==> src/rtl/piso_serializer_if.sv <==
// Parallel word in, serial bit out bundle between a word producer and piso_serializer.
// The master side offers words and watches the serial stream; the slave side is the serializer.
interface piso_serializer_if #(
    parameter int WIDTH = 8
);
    logic [WIDTH-1:0] din;
    logic             din_valid;
    logic             din_ready;
    logic             so;
    logic             so_valid;
    logic             word_done;
    logic             busy;

    modport master (
        output din, din_valid,
        input  din_ready, so, so_valid, word_done, busy
    );

    modport slave (
        input  din, din_valid,
        output din_ready, so, so_valid, word_done, busy
    );
endinterface

==> src/rtl/piso_serializer.sv <==
// Parallel-in serial-out stage with a one-word holding buffer feeding a bit shifter.
// Latency: word accepted at edge N shows its first bit after N+1, its last bit after N+WIDTH.
// Backpressure: din_ready is the inverted buffer-full register; a full buffer stalls the producer.
module piso_serializer #(
    parameter int WIDTH     = 8,
    parameter bit MSB_FIRST = 1'b1
) (
    input  logic              clk,
    input  logic              clear,
    piso_serializer_if.slave  bus
);
    localparam int CNT_W = (WIDTH > 1) ? $clog2(WIDTH) : 1;
    localparam logic [CNT_W-1:0] LAST_BIT = CNT_W'(WIDTH - 1);

    localparam logic [0:0] ST_IDLE  = 1'b0;
    localparam logic [0:0] ST_SHIFT = 1'b1;

    logic [0:0]       state_q, state_d;
    logic [CNT_W-1:0] bit_cnt_q, bit_cnt_d;
    logic [WIDTH-1:0] buf_q, buf_d;
    logic             buf_full_q, buf_full_d;
    logic [WIDTH-1:0] sh_q, sh_d;
    logic             so_q, so_d;

    logic accept;
    logic at_last;
    logic load;

    // Ready depends only on buf_full_q, so accept and load can never coincide.
    assign accept  = bus.din_valid && !buf_full_q;
    assign at_last = (state_q == ST_SHIFT) && (bit_cnt_q == LAST_BIT);
    assign load    = buf_full_q && ((state_q == ST_IDLE) || at_last);

    always_comb begin
        state_d    = state_q;
        bit_cnt_d  = bit_cnt_q;
        buf_d      = buf_q;
        buf_full_d = buf_full_q;
        sh_d       = sh_q;
        so_d       = so_q;

        if (load) begin
            state_d    = ST_SHIFT;
            bit_cnt_d  = '0;
            buf_full_d = 1'b0;
            if (MSB_FIRST) begin
                so_d = buf_q[WIDTH-1];
                sh_d = buf_q << 1;
            end else begin
                so_d = buf_q[0];
                sh_d = buf_q >> 1;
            end
        end else if (state_q == ST_SHIFT) begin
            if (at_last) begin
                state_d   = ST_IDLE;
                bit_cnt_d = '0;
                so_d      = 1'b0;
                sh_d      = '0;
            end else begin
                bit_cnt_d = bit_cnt_q + CNT_W'(1);
                if (MSB_FIRST) begin
                    so_d = sh_q[WIDTH-1];
                    sh_d = sh_q << 1;
                end else begin
                    so_d = sh_q[0];
                    sh_d = sh_q >> 1;
                end
            end
        end

        if (accept) begin
            buf_d      = bus.din;
            buf_full_d = 1'b1;
        end
    end

    always_ff @(posedge clk or negedge clear) begin
        if (!clear) begin
            state_q    <= ST_IDLE;
            bit_cnt_q  <= '0;
            buf_q      <= '0;
            buf_full_q <= 1'b0;
            sh_q       <= '0;
            so_q       <= 1'b0;
        end else begin
            state_q    <= state_d;
            bit_cnt_q  <= bit_cnt_d;
            buf_q      <= buf_d;
            buf_full_q <= buf_full_d;
            sh_q       <= sh_d;
            so_q       <= so_d;
        end
    end

    assign bus.din_ready = !buf_full_q;
    assign bus.so        = so_q;
    assign bus.so_valid  = (state_q == ST_SHIFT);
    assign bus.word_done = at_last;
    assign bus.busy      = (state_q == ST_SHIFT) || buf_full_q;
endmodule

==> src/flat_wrapper.sv <==
// flat-port wrapper written by rule: the top's interface ports become plain ports
module piso_serializer_flat 
#(
    parameter int WIDTH     = 8,
    parameter bit MSB_FIRST = 1'b1
)
  (clk, clear, bus_din, bus_din_valid, bus_din_ready, bus_so, bus_so_valid, bus_word_done, bus_busy);
  piso_serializer_if #(.WIDTH(WIDTH)) bus_i ();
  input  logic clk;
  input  logic clear;
  input wire logic [$bits(bus_i.din)-1:0] bus_din;
  input wire logic [$bits(bus_i.din_valid)-1:0] bus_din_valid;
  output wire logic [$bits(bus_i.din_ready)-1:0] bus_din_ready;
  output wire logic [$bits(bus_i.so)-1:0] bus_so;
  output wire logic [$bits(bus_i.so_valid)-1:0] bus_so_valid;
  output wire logic [$bits(bus_i.word_done)-1:0] bus_word_done;
  output wire logic [$bits(bus_i.busy)-1:0] bus_busy;
  assign bus_i.din = bus_din;
  assign bus_i.din_valid = bus_din_valid;
  assign bus_din_ready = bus_i.din_ready;
  assign bus_so = bus_i.so;
  assign bus_so_valid = bus_i.so_valid;
  assign bus_word_done = bus_i.word_done;
  assign bus_busy = bus_i.busy;
  piso_serializer #(.WIDTH(WIDTH), .MSB_FIRST(MSB_FIRST)) u_core (.clk(clk), .clear(clear), .bus(bus_i));
endmodule
==> config.mk <==
export PLATFORM = asap7
export DESIGN_NAME = piso_serializer_flat
export DESIGN_NICKNAME = d
export VERILOG_FILES = /design/src/rtl/piso_serializer_if.sv /design/src/rtl/piso_serializer.sv /design/src/flat_wrapper.sv
export SDC_FILE = /design/constraint.sdc
export NUM_CORES = 1
export LEC_CHECK = 0
export BUFFER_PORTS_ARGS = -buffer_cell BUFx2_ASAP7_75t_R
export CAP_MARGIN = 15
export CORE_AREA = 1 1 7.6 7.8
export CORNER = TC
export CTS_CLUSTER_SIZE = 40
export DETAILED_ROUTE_END_ITERATION = 10
export DIE_AREA = 0 0 8.6 8.8
export MAX_ROUTING_LAYER = M5
export SYNTH_ARGS = -nofsm -noshare
export SYNTH_HDL_FRONTEND = slang
export SYNTH_SLANG_ARGS = --single-unit
==> constraint.sdc <==
# times in ps, capacitances in fF
create_clock -name clk -period 550 [get_ports clk]
set_clock_uncertainty 15 [all_clocks]
set_input_delay 82.5 -clock clk [delete_from_list [all_inputs] [get_ports clk]]
set_output_delay 82.5 -clock clk [all_outputs]
set_load 10 [all_outputs]
==> asap7_excerpts/config.mk <==
# Excerpt of asap7/config.mk
# The design's config.mk overrides what is set with ?=.
export DONT_USE_CELLS          = *x1p*_ASAP7* *xp*_ASAP7*
export DONT_USE_CELLS          += SDF* ICG*
export PLACE_DENSITY ?= 0.60
export MIN_ROUTING_LAYER       ?= M2
export MIN_CLK_ROUTING_LAYER   ?= M4
export MAX_ROUTING_LAYER       ?= M7
==> asap7_excerpts/tech.lef <==
# Excerpt of asap7/lef/asap7_tech_1x_201209.lef
LAYER M1
  TYPE ROUTING ;
  DIRECTION VERTICAL ;
  PITCH 0.036 ;
  WIDTH 0.018 ;
END M1
LAYER M2
  TYPE ROUTING ;
  DIRECTION HORIZONTAL ;
  WIDTH 0.018 ;
  PITCH 0.045 0.036 ;
END M2
LAYER M3
  TYPE ROUTING ;
  DIRECTION VERTICAL ;
  PITCH 0.036 ;
  WIDTH 0.018 ;
END M3
LAYER M4
  TYPE ROUTING ;
  DIRECTION HORIZONTAL ;
  PITCH 0.048 ;
  WIDTH 0.024 ;
END M4
LAYER M5
  TYPE ROUTING ;
  DIRECTION VERTICAL ;
  PITCH 0.048 ;
  WIDTH 0.024 ;
END M5
LAYER M6
  TYPE ROUTING ;
  DIRECTION HORIZONTAL ;
  PITCH 0.064 ;
  WIDTH 0.032 ;
END M6
LAYER M7
  TYPE ROUTING ;
  DIRECTION VERTICAL ;
  PITCH 0.064 ;
  WIDTH 0.032 ;
  TYPE ROUTING ;
  DIRECTION VERTICAL ;
END M7
# Excerpt of asap7/lef/asap7sc7p5t_28_R_1x_220121a.lef
SITE asap7sc7p5t
  CLASS CORE ;
  SIZE 0.054 BY 0.270 ;
END asap7sc7p5t
==> asap7_excerpts/setRC.tcl <==
# Excerpt of asap7/setRC.tcl
# Resistance in kohm and capacitance in fF, per um of wire. Final timing uses extracted values instead.
set_layer_rc -layer M2 -resistance 4.62311E-02 -capacitance 1.84542E-01
set_layer_rc -layer M3 -resistance 3.63251E-02 -capacitance 1.53955E-01
set_layer_rc -layer M4 -resistance 2.03083E-02 -capacitance 1.89434E-01
set_layer_rc -layer M5 -resistance 1.93005E-02 -capacitance 1.71593E-01
set_layer_rc -layer M6 -resistance 1.18619E-02 -capacitance 1.76146E-01
set_layer_rc -layer M7 -resistance 1.25311E-02 -capacitance 1.47030E-01
set_wire_rc -signal -resistance 3.23151E-02 -capacitance 1.73323E-01
set_wire_rc -clock -resistance 5.13971E-02 -capacitance 1.44549E-01
==> asap7_excerpts/cells.lib <==
/* An excerpt, not the whole library; the values are those that the flow read. It holds, for a
   selection of cell families, the type with the most total area after synthesis (run 1). It also
   covers part of the worst setup path after layout (run 1). Delay tables are given for some arcs of
   that path. All files have the units and conditions of the first. Other cells, attributes and
   tables are omitted. */
/* asap7/lib/NLDM/asap7sc7p5t_AO_RVT_TT_nldm_211120.lib.gz */
library (asap7sc7p5t_AO_RVT_TT_nldm_211120) {
  delay_model : table_lookup;
  capacitive_load_unit (1,ff);
  leakage_power_unit : "1pW";
  time_unit : "1ps";
  voltage_unit : "1V";
  nom_temperature : 25;
  nom_voltage : 0.7;
  operating_conditions (PVT_0P7V_25C) {
    process : 1;
    temperature : 25;
    voltage : 0.7;
  }
  cell (AO221x1_ASAP7_75t_R) {
    area : 0.1458;
    leakage_power () {
      value : 116.07;
    }
    pin (Y) {
      direction : output;
      function : "(A1 * A2) + (B1 * B2) + (C)";
    }
    pin (A1) {
      direction : input;
      capacitance : 0.47191;
    }
    pin (A2) {
      direction : input;
      capacitance : 0.437606;
    }
    pin (B1) {
      direction : input;
      capacitance : 0.517836;
    }
    pin (B2) {
      direction : input;
      capacitance : 0.484954;
    }
    pin (C) {
      direction : input;
      capacitance : 0.481658;
    }
  }
}
/* asap7/lib/NLDM/asap7sc7p5t_INVBUF_RVT_TT_nldm_220122.lib.gz */
library (asap7sc7p5t_INVBUF_RVT_TT_nldm_211120) {
  lu_table_template (delay_template_7x7_x1) {
    variable_1 : input_net_transition;
    variable_2 : total_output_net_capacitance;
  }
  cell (BUFx2_ASAP7_75t_R) {
    area : 0.0729;
    pin (Y) {
      direction : output;
      function : "A";
      timing () {
        related_pin : "A";
        timing_sense : positive_unate;
        timing_type : combinational;
        cell_rise (delay_template_7x7_x1) {
          index_1 ("5, 10, 20, 40, 80, 160, 320");
          index_2 ("1.44, 2.88, 5.76, 11.52, 23.04, 46.08, 92.16");
          values ( \
            "17.1391, 20.4947, 26.5415, 38.1179, 60.9729, 106.576, 197.685", \
            "18.9382, 22.2233, 28.3809, 39.8884, 62.7182, 108.327, 199.436", \
            "22.2077, 25.515, 31.5351, 43.0399, 65.9169, 111.526, 202.637", \
            "27.6291, 31.04, 37.1229, 48.6769, 71.4952, 117.088, 208.215", \
            "34.9755, 38.488, 44.615, 56.2311, 79.1033, 124.755, 215.846", \
            "44.65, 48.4698, 54.6971, 66.3408, 89.2373, 135.164, 226.117", \
            "56.8816, 61.3067, 67.9985, 79.7046, 102.412, 148.057, 239.265" \
          );
        }
      }
    }
    pin (A) {
      direction : input;
      capacitance : 0.534279;
    }
  }
  cell (INVx1_ASAP7_75t_R) {
    area : 0.04374;
    leakage_power () {
      value : 51.1588;
    }
    pin (Y) {
      direction : output;
      function : "!A";
    }
    pin (A) {
      direction : input;
      capacitance : 0.619928;
    }
  }
}
/* asap7/lib/NLDM/asap7sc7p5t_SEQ_RVT_TT_nldm_220123.lib */
library (asap7sc7p5t_SEQ_RVT_TT_nldm_220123) {
  lu_table_template (delay_template_7x7) {
    variable_1 : input_net_transition;
    variable_2 : total_output_net_capacitance;
  }
  cell (DFFASRHQNx1_ASAP7_75t_R) {
    area : 0.37908;
    leakage_power () {
      value : 288.555;
    }
    pin (QN) {
      direction : output;
      function : "IQN";
      timing () {
        related_pin : "CLK";
        timing_sense : non_unate;
        timing_type : rising_edge;
        cell_fall (delay_template_7x7) {
          index_1 ("5, 10, 20, 40, 80, 160, 320");
          index_2 ("0.72, 1.44, 2.88, 5.76, 11.52, 23.04, 46.08");
          values ( \
            "52.3163, 58.133, 67.2161, 80.6453, 102.26, 141.037, 216.121", \
            "54.0278, 59.8579, 68.9454, 82.3745, 103.994, 142.767, 217.848", \
            "57.3852, 63.2169, 72.3062, 85.7377, 107.359, 146.133, 221.215", \
            "63.0432, 68.8819, 77.9739, 91.4094, 113.046, 151.79, 226.828", \
            "71.2421, 77.1001, 86.1947, 99.6339, 121.274, 160.028, 235.072", \
            "82.509, 88.3227, 97.4044, 110.844, 132.466, 171.227, 246.26", \
            "97.6352, 103.419, 112.47, 125.896, 147.549, 186.348, 261.403" \
          );
        }
      }
    }
    pin (CLK) {
      direction : input;
      capacitance : 0.462899;
    }
    pin (D) {
      direction : input;
      capacitance : 0.561679;
    }
    pin (RESETN) {
      direction : input;
      capacitance : 0.73979;
    }
    pin (SETN) {
      direction : input;
      capacitance : 1.07945;
    }
    ff (IQN,IQNN) {
      clear : "!SETN";
      clocked_on : "CLK";
      next_state : "!D";
      preset : "!RESETN";
    }
  }
}
/* asap7/lib/NLDM/asap7sc7p5t_SIMPLE_RVT_TT_nldm_211120.lib.gz */
library (asap7sc7p5t_SIMPLE_RVT_TT_nldm_211120) {
  cell (NOR2x1_ASAP7_75t_R) {
    area : 0.08748;
    leakage_power () {
      value : 82.0628;
    }
    pin (Y) {
      direction : output;
      function : "(!A * !B)";
    }
    pin (A) {
      direction : input;
      capacitance : 1.00136;
    }
    pin (B) {
      direction : input;
      capacitance : 1.01718;
    }
  }
}
Use of the excerpt's cells after synthesis (run 1)
{"lib_cell": "DFFASRHQNx1", "n": 21, "area_um2": 7.961}
{"lib_cell": "AO221x1", "n": 7, "area_um2": 1.021}
{"lib_cell": "INVx1", "n": 20, "area_um2": 0.875}
{"lib_cell": "NOR2x1", "n": 9, "area_um2": 0.787}
{"lib_cell": "BUFx2", "n": 2, "area_um2": 0.146}
{"lib_cell": "other types (12)", "n": 36, "area_um2": 3.689}
{"lib_cell": "total", "n": 95, "area_um2": 14.478}

Cell delays on the worst setup path of the routed design (run 1)
Loads are pin plus wire capacitance. Wire resistance can move a delay away from a plain table lookup.
{"block": "layout_path_start", "kind": "flip-flop to output port", "launch_clock_arrival_ps": 46.4}
{"lib_cell": "DFFASRHQNx1", "arc": "CLK->QN", "edge_in_out": "rise->fall", "wire_delay_in_ps": 0.0, "input_slew_ps": 34.1, "load_fF": 11.23, "cell_delay_ps": 109.6, "out_arrival_ps": 156.0}
{"lib_cell": "NAND2x2", "arc": "A->Y", "edge_in_out": "fall->rise", "wire_delay_in_ps": 0.8, "input_slew_ps": 95.3, "load_fF": 10.89, "cell_delay_ps": 60.1, "out_arrival_ps": 216.9}
{"lib_cell": "BUFx2", "arc": "A->Y", "edge_in_out": "rise->rise", "wire_delay_in_ps": 0.9, "input_slew_ps": 74.2, "load_fF": 10.17, "cell_delay_ps": 51.8, "out_arrival_ps": 269.6}
{"block": "layout_path_end", "arrival_time_ps": 270.6, "t_required_ps": 452.5, "path_slack_ps": 181.9}

==> flow_summary.toml, run 1 <==
[place]
port-buffer-count = 15
place_inst = 174
gp_congestion = 0.515
dp_hpwl_um = 174
pre_cts_ws_ps = 239

[setup_path]
start_kind = "flip-flop"
reg2reg_depth = 3
crit_type = "flip-flop to primary output"
r2r-start = "u_core.buf_full_q"
worstPathMaxFanout = 13
arrival_ps = 271
reg2reg_to = "u_core.bus.so"
required_ps = 453
cp-end-kind = "primary output"
regToRegSetupSlack_ps = 303

[timing]
setup_viol = 0
relSlewSlack_pct = 64.3
min_period_ps = 368
setup_ws_ps = 182
totalNegativeSetupSlack_ps = 0
tightestPinTransition_ps = 114
fin_crit_sh_pct = 66.9
max_freq_mhz = 2720
hold_violations = 0
drv_slew = 0
rsz0062_at_grt = "false"

[detailed_routing]
wl_m3_um = 105
vias_per_cell = 5.07
wl_per_cell_um = 1.26
wl_m2_um = 98
drc = 0
wl_m4_um = 7
vias = 903
drt_pre_antenna_iters = 2
finalWirelength_um = 225
drt_iter0_drc = 19
route.antenna.remaining_nets = 0

[floorplanning]
die_h_um = 8.80
rows = 24
start_util_pct = 34.2
io-pin-count = 16
design.die.area_um2 = 75.7
core_um2 = 42.3
die_w_um = 8.60

[clocking]
cts_setup_buffers = 0
cts-root-buf = "BUFx2"
insertion_delay_ps = 47
cts.clk_slew.worst_paths_ps = 34
holdBufCountCts = 0
ctsResizeCount = 0
clkSinkCount = 21
cts_buffers = 3
clock_path_buffers = 2
htree_num_levels = 1
cts_tree = "done"

[global_route]
grt_max_degree = 22
grtUsageTotal_pct = 5.34
grt_pass1_vias = 917
grt_pass1_wl_um = 399
overflow = 0

[finish]
fillers = 230
finish.utilization_pct = 41.8
seq_area_um2 = 7.96
final_nets = 142
multi_input_area_um2 = 5.16
area.growth.synth_to_final_pct = 22.3
antenna_cells = 0
layout-drive-gt1-share_pct = 20.8
stdcell_count = 178

[pwr]
p_per_area_mw_per_mm2 = 11300
irDropWorstVdd_uv = 1610
finalPower_uw = 200
p_leak_nw = 9.64

[synthesis]
seq_area_frac_synth_pct = 55.0
synth_comb_area_leader = "simple AND/OR/NAND/NOR gates"
syn_avg_cell_area_um2 = 0.152
yosysTopAreaCellShare_pct = 55.0
yosysMostFrequentCell = "DFFASRHQNx1"
synth.distinct_cells = 17
async_reset_ff_share_pct = 100
yosys-top-cells-area = "DFFASRHQNx1 (55%), AO221x1 (7.0%), INVx1 (6.0%)"
synth_seq_cells = 21
ys_top_cells_by_count = "DFFASRHQNx1 (21), INVx1 (20), NOR2x1 (9)"
synth_xor_area_share_pct = 0
yosys.area_share.simple_pct = 18.5
yosys_most_used_dff = "DFFASRHQNx1"
synth_compound_area_share_pct = 17.1
synth_fa_ha_area_share_pct = 0
yosysTopAreaCell = "DFFASRHQNx1"
synth_area_um2 = 14.5
yosys_warnings = 1
syn_inst = 95

[run_status]
status = "completed"

[worst_hold_path]
min_path_type = "primary input to async pin"

[run]
drv_cap = 0
## registers in the layout, indices dropped and copies added, names as in the netlist
| name | flops |
|---|---|
| u_core.bit_cnt_q | 3 |
| u_core.buf_full_q | 1 |
| u_core.buf_q | 8 |
| u_core.bus.so | 1 |
| u_core.bus.so_valid | 1 |
| u_core.sh_q | 7 |
## area by class of cell
class                   count  area share, %
clock buffers               4           1.65
tie cells                  21           5.19
multi-input cells          49           29.2
repair buffers             15           6.18
well taps                  48           7.91
flip-flops and latches     21           45.0
inverters                  20           4.94
## cells in the final DEF (no fill, tap or decap)
master / n
AO21x1: 8
OAI21x1: 2
NAND2x1: 4
INVx1: 20
NOR3x2: 1
OA21x2: 4
AO221x1: 7
DFFASRHQNx1: 21
BUFx2: 19
OR2x2: 1
AND3x1: 7
NAND2x2: 2
NOR2x1: 9
TIEHIx1: 21
OR3x1: 3
AO32x1: 1
## how the worst max path moves through the flow
stage	end	slack (ps)	from	cells after the start
after floorplan	bus_word_done	251	u_core.bus.so_valid	4
after global placement	bus_busy	241	u_core.buf_full_q	2
after detailed placement	bus_busy	239	u_core.buf_full_q	2
after CTS	bus_busy	180	u_core.buf_full_q	2
after global routing	bus_busy	171	u_core.buf_full_q	2
final	bus_busy	182	u_core.buf_full_q	2
## per-layer routing
| metal | GRT usage [%] | share of wire, % | vias up |
|---|---|---|---|
| M1 | - | - | 356 |
| M2 | 9.49 | 44 | 503 |
| M3 | 7.55 | 47 | 31 |
| M4 | 0.268 | 3.1 | 13 |
| M5 | 2.87 | 5.8 | 0 |
| M6 | - | 0 | 0 |
| M7 | - | 0 | - |
## per-stage QoR
step | instance area [µm²] | hold WS (ps)
floorplan | 15.4 | 46.3
global placement | 17.4 | 54.8
detailed placement | 17.4 | 54.8
CTS | 17.7 | 25.5
global route | 17.7 | 24.9
finish | 17.7 | 24.6
## where the power goes
group / internal, mW / switching [mW]
logic: 0.0360 / 0.0506
registers: 0.0710 / 0.0222
clock network: 0.00744 / 0.0132
total: 0.114 / 0.0860
## cell families (layout without fill, tap and decap cells)
group | after synthesis | in the layout
other | 1 | 21
AND/OR/NAND/NOR | 27 | 27
buffers and inverters | 24 | 39
AO/OA/AOI/OAI | 22 | 22
flip-flops | 21 | 21
## critical path: stages (launching register included)
cell and delay, ps:
DFFASRHQNx1 110, NAND2x2 60, BUFx2 52
Note: power is estimated with default switching activity, not from simulation.
==> run 2: changes to the inputs <==
--- a/config.mk
+++ b/config.mk
@@ -5,13 +5,14 @@
 export SDC_FILE = /design/constraint.sdc
 export NUM_CORES = 1
 export LEC_CHECK = 0
+export ABC_AREA = 1
 export BUFFER_PORTS_ARGS = -buffer_cell BUFx2_ASAP7_75t_R
 export CAP_MARGIN = 15
-export CORE_AREA = 1 1 7.6 7.8
+export CORE_AREA = 1 1 7.8 8
 export CORNER = TC
 export CTS_CLUSTER_SIZE = 40
 export DETAILED_ROUTE_END_ITERATION = 10
-export DIE_AREA = 0 0 8.6 8.8
+export DIE_AREA = 0 0 8.8 9
 export MAX_ROUTING_LAYER = M5
 export SYNTH_ARGS = -nofsm -noshare
 export SYNTH_HDL_FRONTEND = slang
==> constraint.sdc (replaced) <==
# times in ps, capacitances in fF
create_clock -name clk -period 370 [get_ports clk]
set_clock_uncertainty 15 [all_clocks]
set_input_delay 55.5 -clock clk [delete_from_list [all_inputs] [get_ports clk]]
set_output_delay 55.5 -clock clk [all_outputs]
set_load 10 [all_outputs]
==> flow_summary.toml, run 2 <==
[global_route]
grt_max_degree = 22
grt_pass1_vias = 948
grtUsageTotal_pct = 5.37
grt_pass1_wl_um = 414
overflow = 0

[synthesis]
yosysMostFrequentCell = "DFFASRHQNx1"
seq_area_frac_synth_pct = 51.5
synth.distinct_cells = 18
yosysTopAreaCell = "DFFASRHQNx1"
synth_area_um2 = 15.5
yosysTopAreaCellShare_pct = 51.5
yosys_most_used_dff = "DFFASRHQNx1"
async_reset_ff_share_pct = 100
ys_top_cells_by_count = "DFFASRHQNx1 (21), INVx1 (19), AOI21x1 (17)"
yosys_warnings = 1
syn_avg_cell_area_um2 = 0.142
yosys-top-cells-area = "DFFASRHQNx1 (51%), AOI21x1 (13%), AO21x1 (6.8%)"
synth_seq_cells = 21
syn_inst = 109

[setup_path]
regToRegSetupSlack_ps = 127
cp-end-kind = "primary output"
worstPathMaxFanout = 14
crit_type = "flip-flop to primary output"
required_ps = 300
arrival_ps = 247
start_kind = "flip-flop"

[clocking]
ctsResizeCount = 0
cts_setup_buffers = 0
holdBufCountCts = 0
clkSinkCount = 21
cts_tree = "done"
cts_buffers = 3
htree_num_levels = 1
cts-root-buf = "BUFx2"
cts.clk_slew.worst_paths_ps = 35
clock_path_buffers = 2
insertion_delay_ps = 47

[pwr]
irDropWorstVdd_uv = 2500
p_int_uw = 170
seqPwrFrac_pct = 39.8
p_per_area_mw_per_mm2 = 16200
finalPower_uw = 307
p_leak_nw = 11.9
power_frac_comb_pct = 50.1
swShare_pct = 44.7
switchingPower_uw = 137
clockPowerShare_pct = 10.1

[finish]
top_register = "u_core.buf_q"
mostFrequentLayoutCells = "DFFASRHQNx1 (21), TIEHIx1 (21), INVx1 (19), BUFx2 (19), AOI21x1 (17)"
antenna_cells = 0
finish.utilization_pct = 41.8
reg.largest.list = "u_core.buf_q: 8 flops, u_core.sh_q: 7 flops, u_core.bit_cnt_q: 3 flops"
largest_register_ffs = 8
final_nets = 158
postLayoutCellArea_um2 = 19.0
area.growth.synth_to_final_pct = 23.0
layout-drive-gt1-share_pct = 19.2

[floorplanning]
die_h_um = 9
start_util_pct = 34.0
core_um2 = 45.6
design.die.area_um2 = 79.2
die_w_um = 8.80
io-pin-count = 16
rows = 25

[timing]
rsz0062_at_grt = "false"
drv_slew = 0
setup_ws_ps = 52.9
setup_viol = 0
hold_violations = 2
relSlewSlack_pct = 70.3
whs_ps = -1.40
fin_crit_sh_pct = 85.7
max_freq_mhz = 3150
min_period_ps = 317
tightestPinTransition_ps = 94.9
totalNegativeSetupSlack_ps = 0

[run]
drv_cap = 0

[detailed_routing]
vias = 985
finalWirelength_um = 238
drc = 0
vias_per_cell = 5.03
route.antenna.remaining_nets = 0
drt_iter0_drc = 27
drt_pre_antenna_iters = 2
wl_per_cell_um = 1.21

[place]
port-buffer-count = 15
dp_hpwl_um = 181
postPlaceCellArea_um2 = 18.7
pre_cts_ws_ps = 110
gp_congestion = 0.516

[worst_hold_path]
min_path_type = "primary input to async pin"

[run_status]
violations = "hold timing"
status = "complete, but fails checks"
==> run 2: kinds of logic (layout without fill, tap and decap cells) <==
kind of cell	count (synthesis)	after routing	synth area share, %
flip-flops	21	21	51.5
AO/OA/AOI/OAI	32	32	21.8
buffers and inverters	25	42	8.39
AND/OR/NAND/NOR	30	30	18.1
other	1	21	0.283
==> run 2: critical path, stage by stage (launching register included) <==
cell         delay (ps)
DFFASRHQNx1          62
BUFx3                34
AND2x2               47
INVx3                15
BUFx2                39
==> run 2: power by group through the flow <==
stage	sequential, mW	clock [mW]	combinational (mW)
after floorplan	0.131	0	0.128
after global placement	0.124	0	0.154
after detailed placement	0.125	0	0.156
after CTS	0.123	0.0315	0.156
after global routing	0.124	0.0332	0.163
final	0.122	0.0310	0.154
==> run 2: metal layers <==
| layer | GRT usage [%] | wire length [µm] | vias up |
|---|---|---|---|
| M1 | - | - | 394 |
| M2 | 9.05 | 94 | 544 |
| M3 | 8.22 | 123 | 35 |
| M4 | 1.46 | 14 | 12 |
| M5 | 1.35 | 6 | 0 |
| M6 | - | 0 | 0 |
| M7 | - | 0 | - |
==> run 2: metrics by stage <==
step           cells  hold slack (ps)
6_report         196            -1.40
5_1_grt          196            0.262
4_1_cts          196            0.101
3_5_place_dp     192             58.0
3_3_place_gp     192             56.6
2_1_floorplan    129             19.3
==> run 2: worst paths after layout <==
check                               startpoint                   to  cells after the start
max                          u_core.buf_full_q             bus_busy                      4
min                                      clear      u_core.buf_q[2]                      1
max reg2reg                u_core.bit_cnt_q[0]       u_core.sh_q[5]                      5
min reg2reg                     u_core.sh_q[1]       u_core.sh_q[2]                      3
max in group asynchronous                clear  u_core.bit_cnt_q[1]                      1
min in group clk                    bus_din[2]      u_core.buf_q[2]                      2
==> run 2: area by class of cell <==
type / instances / area [µm²]
Fill cell: 240 / 26.5
Sequential cell: 21 / 7.96
Multi-Input combinational cell: 62 / 6.17
Tap cell: 50 / 1.46
Timing Repair Buffer: 17 / 1.27
Inverter: 21 / 0.962
Tie cell: 21 / 0.919
Clock buffer: 4 / 0.292
==> run 3: changes to the inputs <==
--- a/config.mk
+++ b/config.mk
@@ -6,13 +6,14 @@
 export NUM_CORES = 1
 export LEC_CHECK = 0
 export ABC_AREA = 1
-export BUFFER_PORTS_ARGS = -buffer_cell BUFx2_ASAP7_75t_R
 export CAP_MARGIN = 15
 export CORE_AREA = 1 1 7.8 8
 export CORNER = TC
 export CTS_CLUSTER_SIZE = 40
 export DETAILED_ROUTE_END_ITERATION = 10
 export DIE_AREA = 0 0 8.8 9
+export DONT_BUFFER_PORTS = 1
+export GPL_ROUTABILITY_DRIVEN = 0
 export MAX_ROUTING_LAYER = M5
 export SYNTH_ARGS = -nofsm -noshare
 export SYNTH_HDL_FRONTEND = slang
==> flow_summary.toml, run 3 (synthesized netlist as in run 2, its figures left out) <==
[clocking]
cts_buffers = 3
htree_num_levels = 1
cts.clk_slew.worst_paths_ps = 35
cts_tree = "done"
cts-root-buf = "BUFx2"
clkSinkCount = 21
insertion_delay_ps = 47
clock_path_buffers = 2

[detailed_routing]
finalWirelength_um = 239
wl_m2_um = 96
route.antenna.remaining_nets = 0
vias = 967
drc = 0
drt_pre_antenna_iters = 2
wl_per_cell_um = 1.24
wl_m3_um = 117
wl_m4_um = 15
vias_per_cell = 5.04
drt_iter0_drc = 23

[floorplanning]
design.die.area_um2 = 79.2
rows = 25
die_h_um = 9
core_um2 = 45.6
start_util_pct = 34.0
io-pin-count = 16
die_w_um = 8.80

[timing]
min_period_ps = 319
fin_crit_sh_pct = 86.1
setup_viol = 0
whs_ps = 7.78
relSlewSlack_pct = 67.9
rsz0062_at_grt = "false"
drv_slew = 0
totalNegativeSetupSlack_ps = 0
max_freq_mhz = 3140
hold_violations = 0
tightestPinTransition_ps = 103

[pwr]
finalPower_uw = 303
p_per_area_mw_per_mm2 = 16200
irDropWorstVdd_uv = 2820
p_leak_nw = 11.6

[place]
dp_hpwl_um = 181
port-buffer-count = 0
postPlaceCellArea_um2 = 17.7

[setup_path]
worst-path-stages = 2
start_kind = "flip-flop"
reg2reg_to = "u_core.bit_cnt_q[1]"
critPathBufInv = 1
crit_type = "flip-flop to primary output"
max_stage_delay_ps = 104
regToRegSetupSlack_ps = 108
reg2reg_depth = 4
path_cells = "AND2x2 > INVx3"
required_ps = 300
r2r-start = "u_core.buf_full_q"
crit_end = "bus_busy"
cp-end-kind = "primary output"
critPathLaunch = "u_core.buf_full_q"
cp_slowest_cell = "DFFASRHQNx1"
worstPathMaxFanout = 13
arrival_ps = 248
crit_family = "flip-flops"

[finish]
postLayoutCellArea_um2 = 18.7
final_nets = 154
layout-drive-gt1-share_pct = 16.9
largest_register_ffs = 8
antenna_cells = 0
mostFrequentLayoutCells = "DFFASRHQNx1 (21), TIEHIx1 (21), INVx1 (19), AOI21x1 (17), BUFx2 (14)"
reg.largest.list = "u_core.buf_q: 8 flops, u_core.sh_q: 7 flops, u_core.bit_cnt_q: 3 flops"
top_register = "u_core.buf_q"
area.growth.synth_to_final_pct = 21.2

[worst_hold_path]
min_path_type = "primary input to flip-flop"

[global_route]
overflow = 0
grt_pass1_wl_um = 406
grt_pass1_vias = 928
grt_max_degree = 22
grtUsageTotal_pct = 5.36

[run]
drv_cap = 0

[run_status]
status = "completed"
## run 3: cell types whose count changed in the layout (fill, tap and decap cells not counted), sizes merged
cell,previous run,this run
BUF,21,17
## run 3: worst register-to-register path, delay by kind of cell (launching register included)
kind / cells / stage delay (ps)
flops: 1 / 105
simple gates: 1 / 57
compound gates: 2 / 42
buf+inv: 1 / 32
## run 3: what timing repair did
item                                   in CTS  in global routing
endpoints found under the hold margin      29                  0
hold buffers                               10                  0
gates resized for setup                     0                  0
setup buffers                               0                  0
## run 3: area by class of cell
| cell class | count | area, µm² |
|---|---|---|
| sequential | 21 | 7.96 |
| timing repair buffer | 13 | 0.991 |
| tie | 21 | 0.919 |
| multi-input combinational | 62 | 6.17 |
| tap | 50 | 1.46 |
| clock buffer | 4 | 0.292 |
| inverter | 21 | 0.962 |
| fill | 234 | 26.8 |
## run 3: stage by stage
stage	utilization (%)	cells	setup slack, ps
finish	41.2	192	51.4
global route	41.2	192	43.1
CTS	41.2	192	49.3
detailed placement	38.9	178	108
global placement	38.9	178	110
floorplan	-	129	95.9
## run 3: routing by layer
metal  share of wire [%]  vias to the layer above  track usage, %
M7                     0                        -               -
M5                   3.8                        0            1.57
M6                     0                        0               -
M3                    49                       42            8.34
M4                   6.3                       12            1.41
M1                     -                      386               -
M2                    40                      527            8.73
## run 3: worst min-delay path by stage
stage | start | to | cells after the start
2_1_floorplan | clear | u_core.bit_cnt_q[0] | 0
3_3_place_gp | clear | u_core.buf_q[5] | 0
3_5_place_dp | clear | u_core.buf_q[5] | 0
4_1_cts | bus_din[0] | u_core.buf_q[0] | 2
5_1_grt | bus_din[7] | u_core.buf_q[7] | 2
6_report | bus_din[1] | u_core.buf_q[1] | 2
## run 3: where the power goes
part / internal, mW / total (mW) / leakage [nW] / switching, mW
registers: 0.103 / 0.130 / 3.51 / 0.0277
clock network: 0.0111 / 0.0307 / 0.273 / 0.0197
logic: 0.0535 / 0.142 / 7.78 / 0.0885
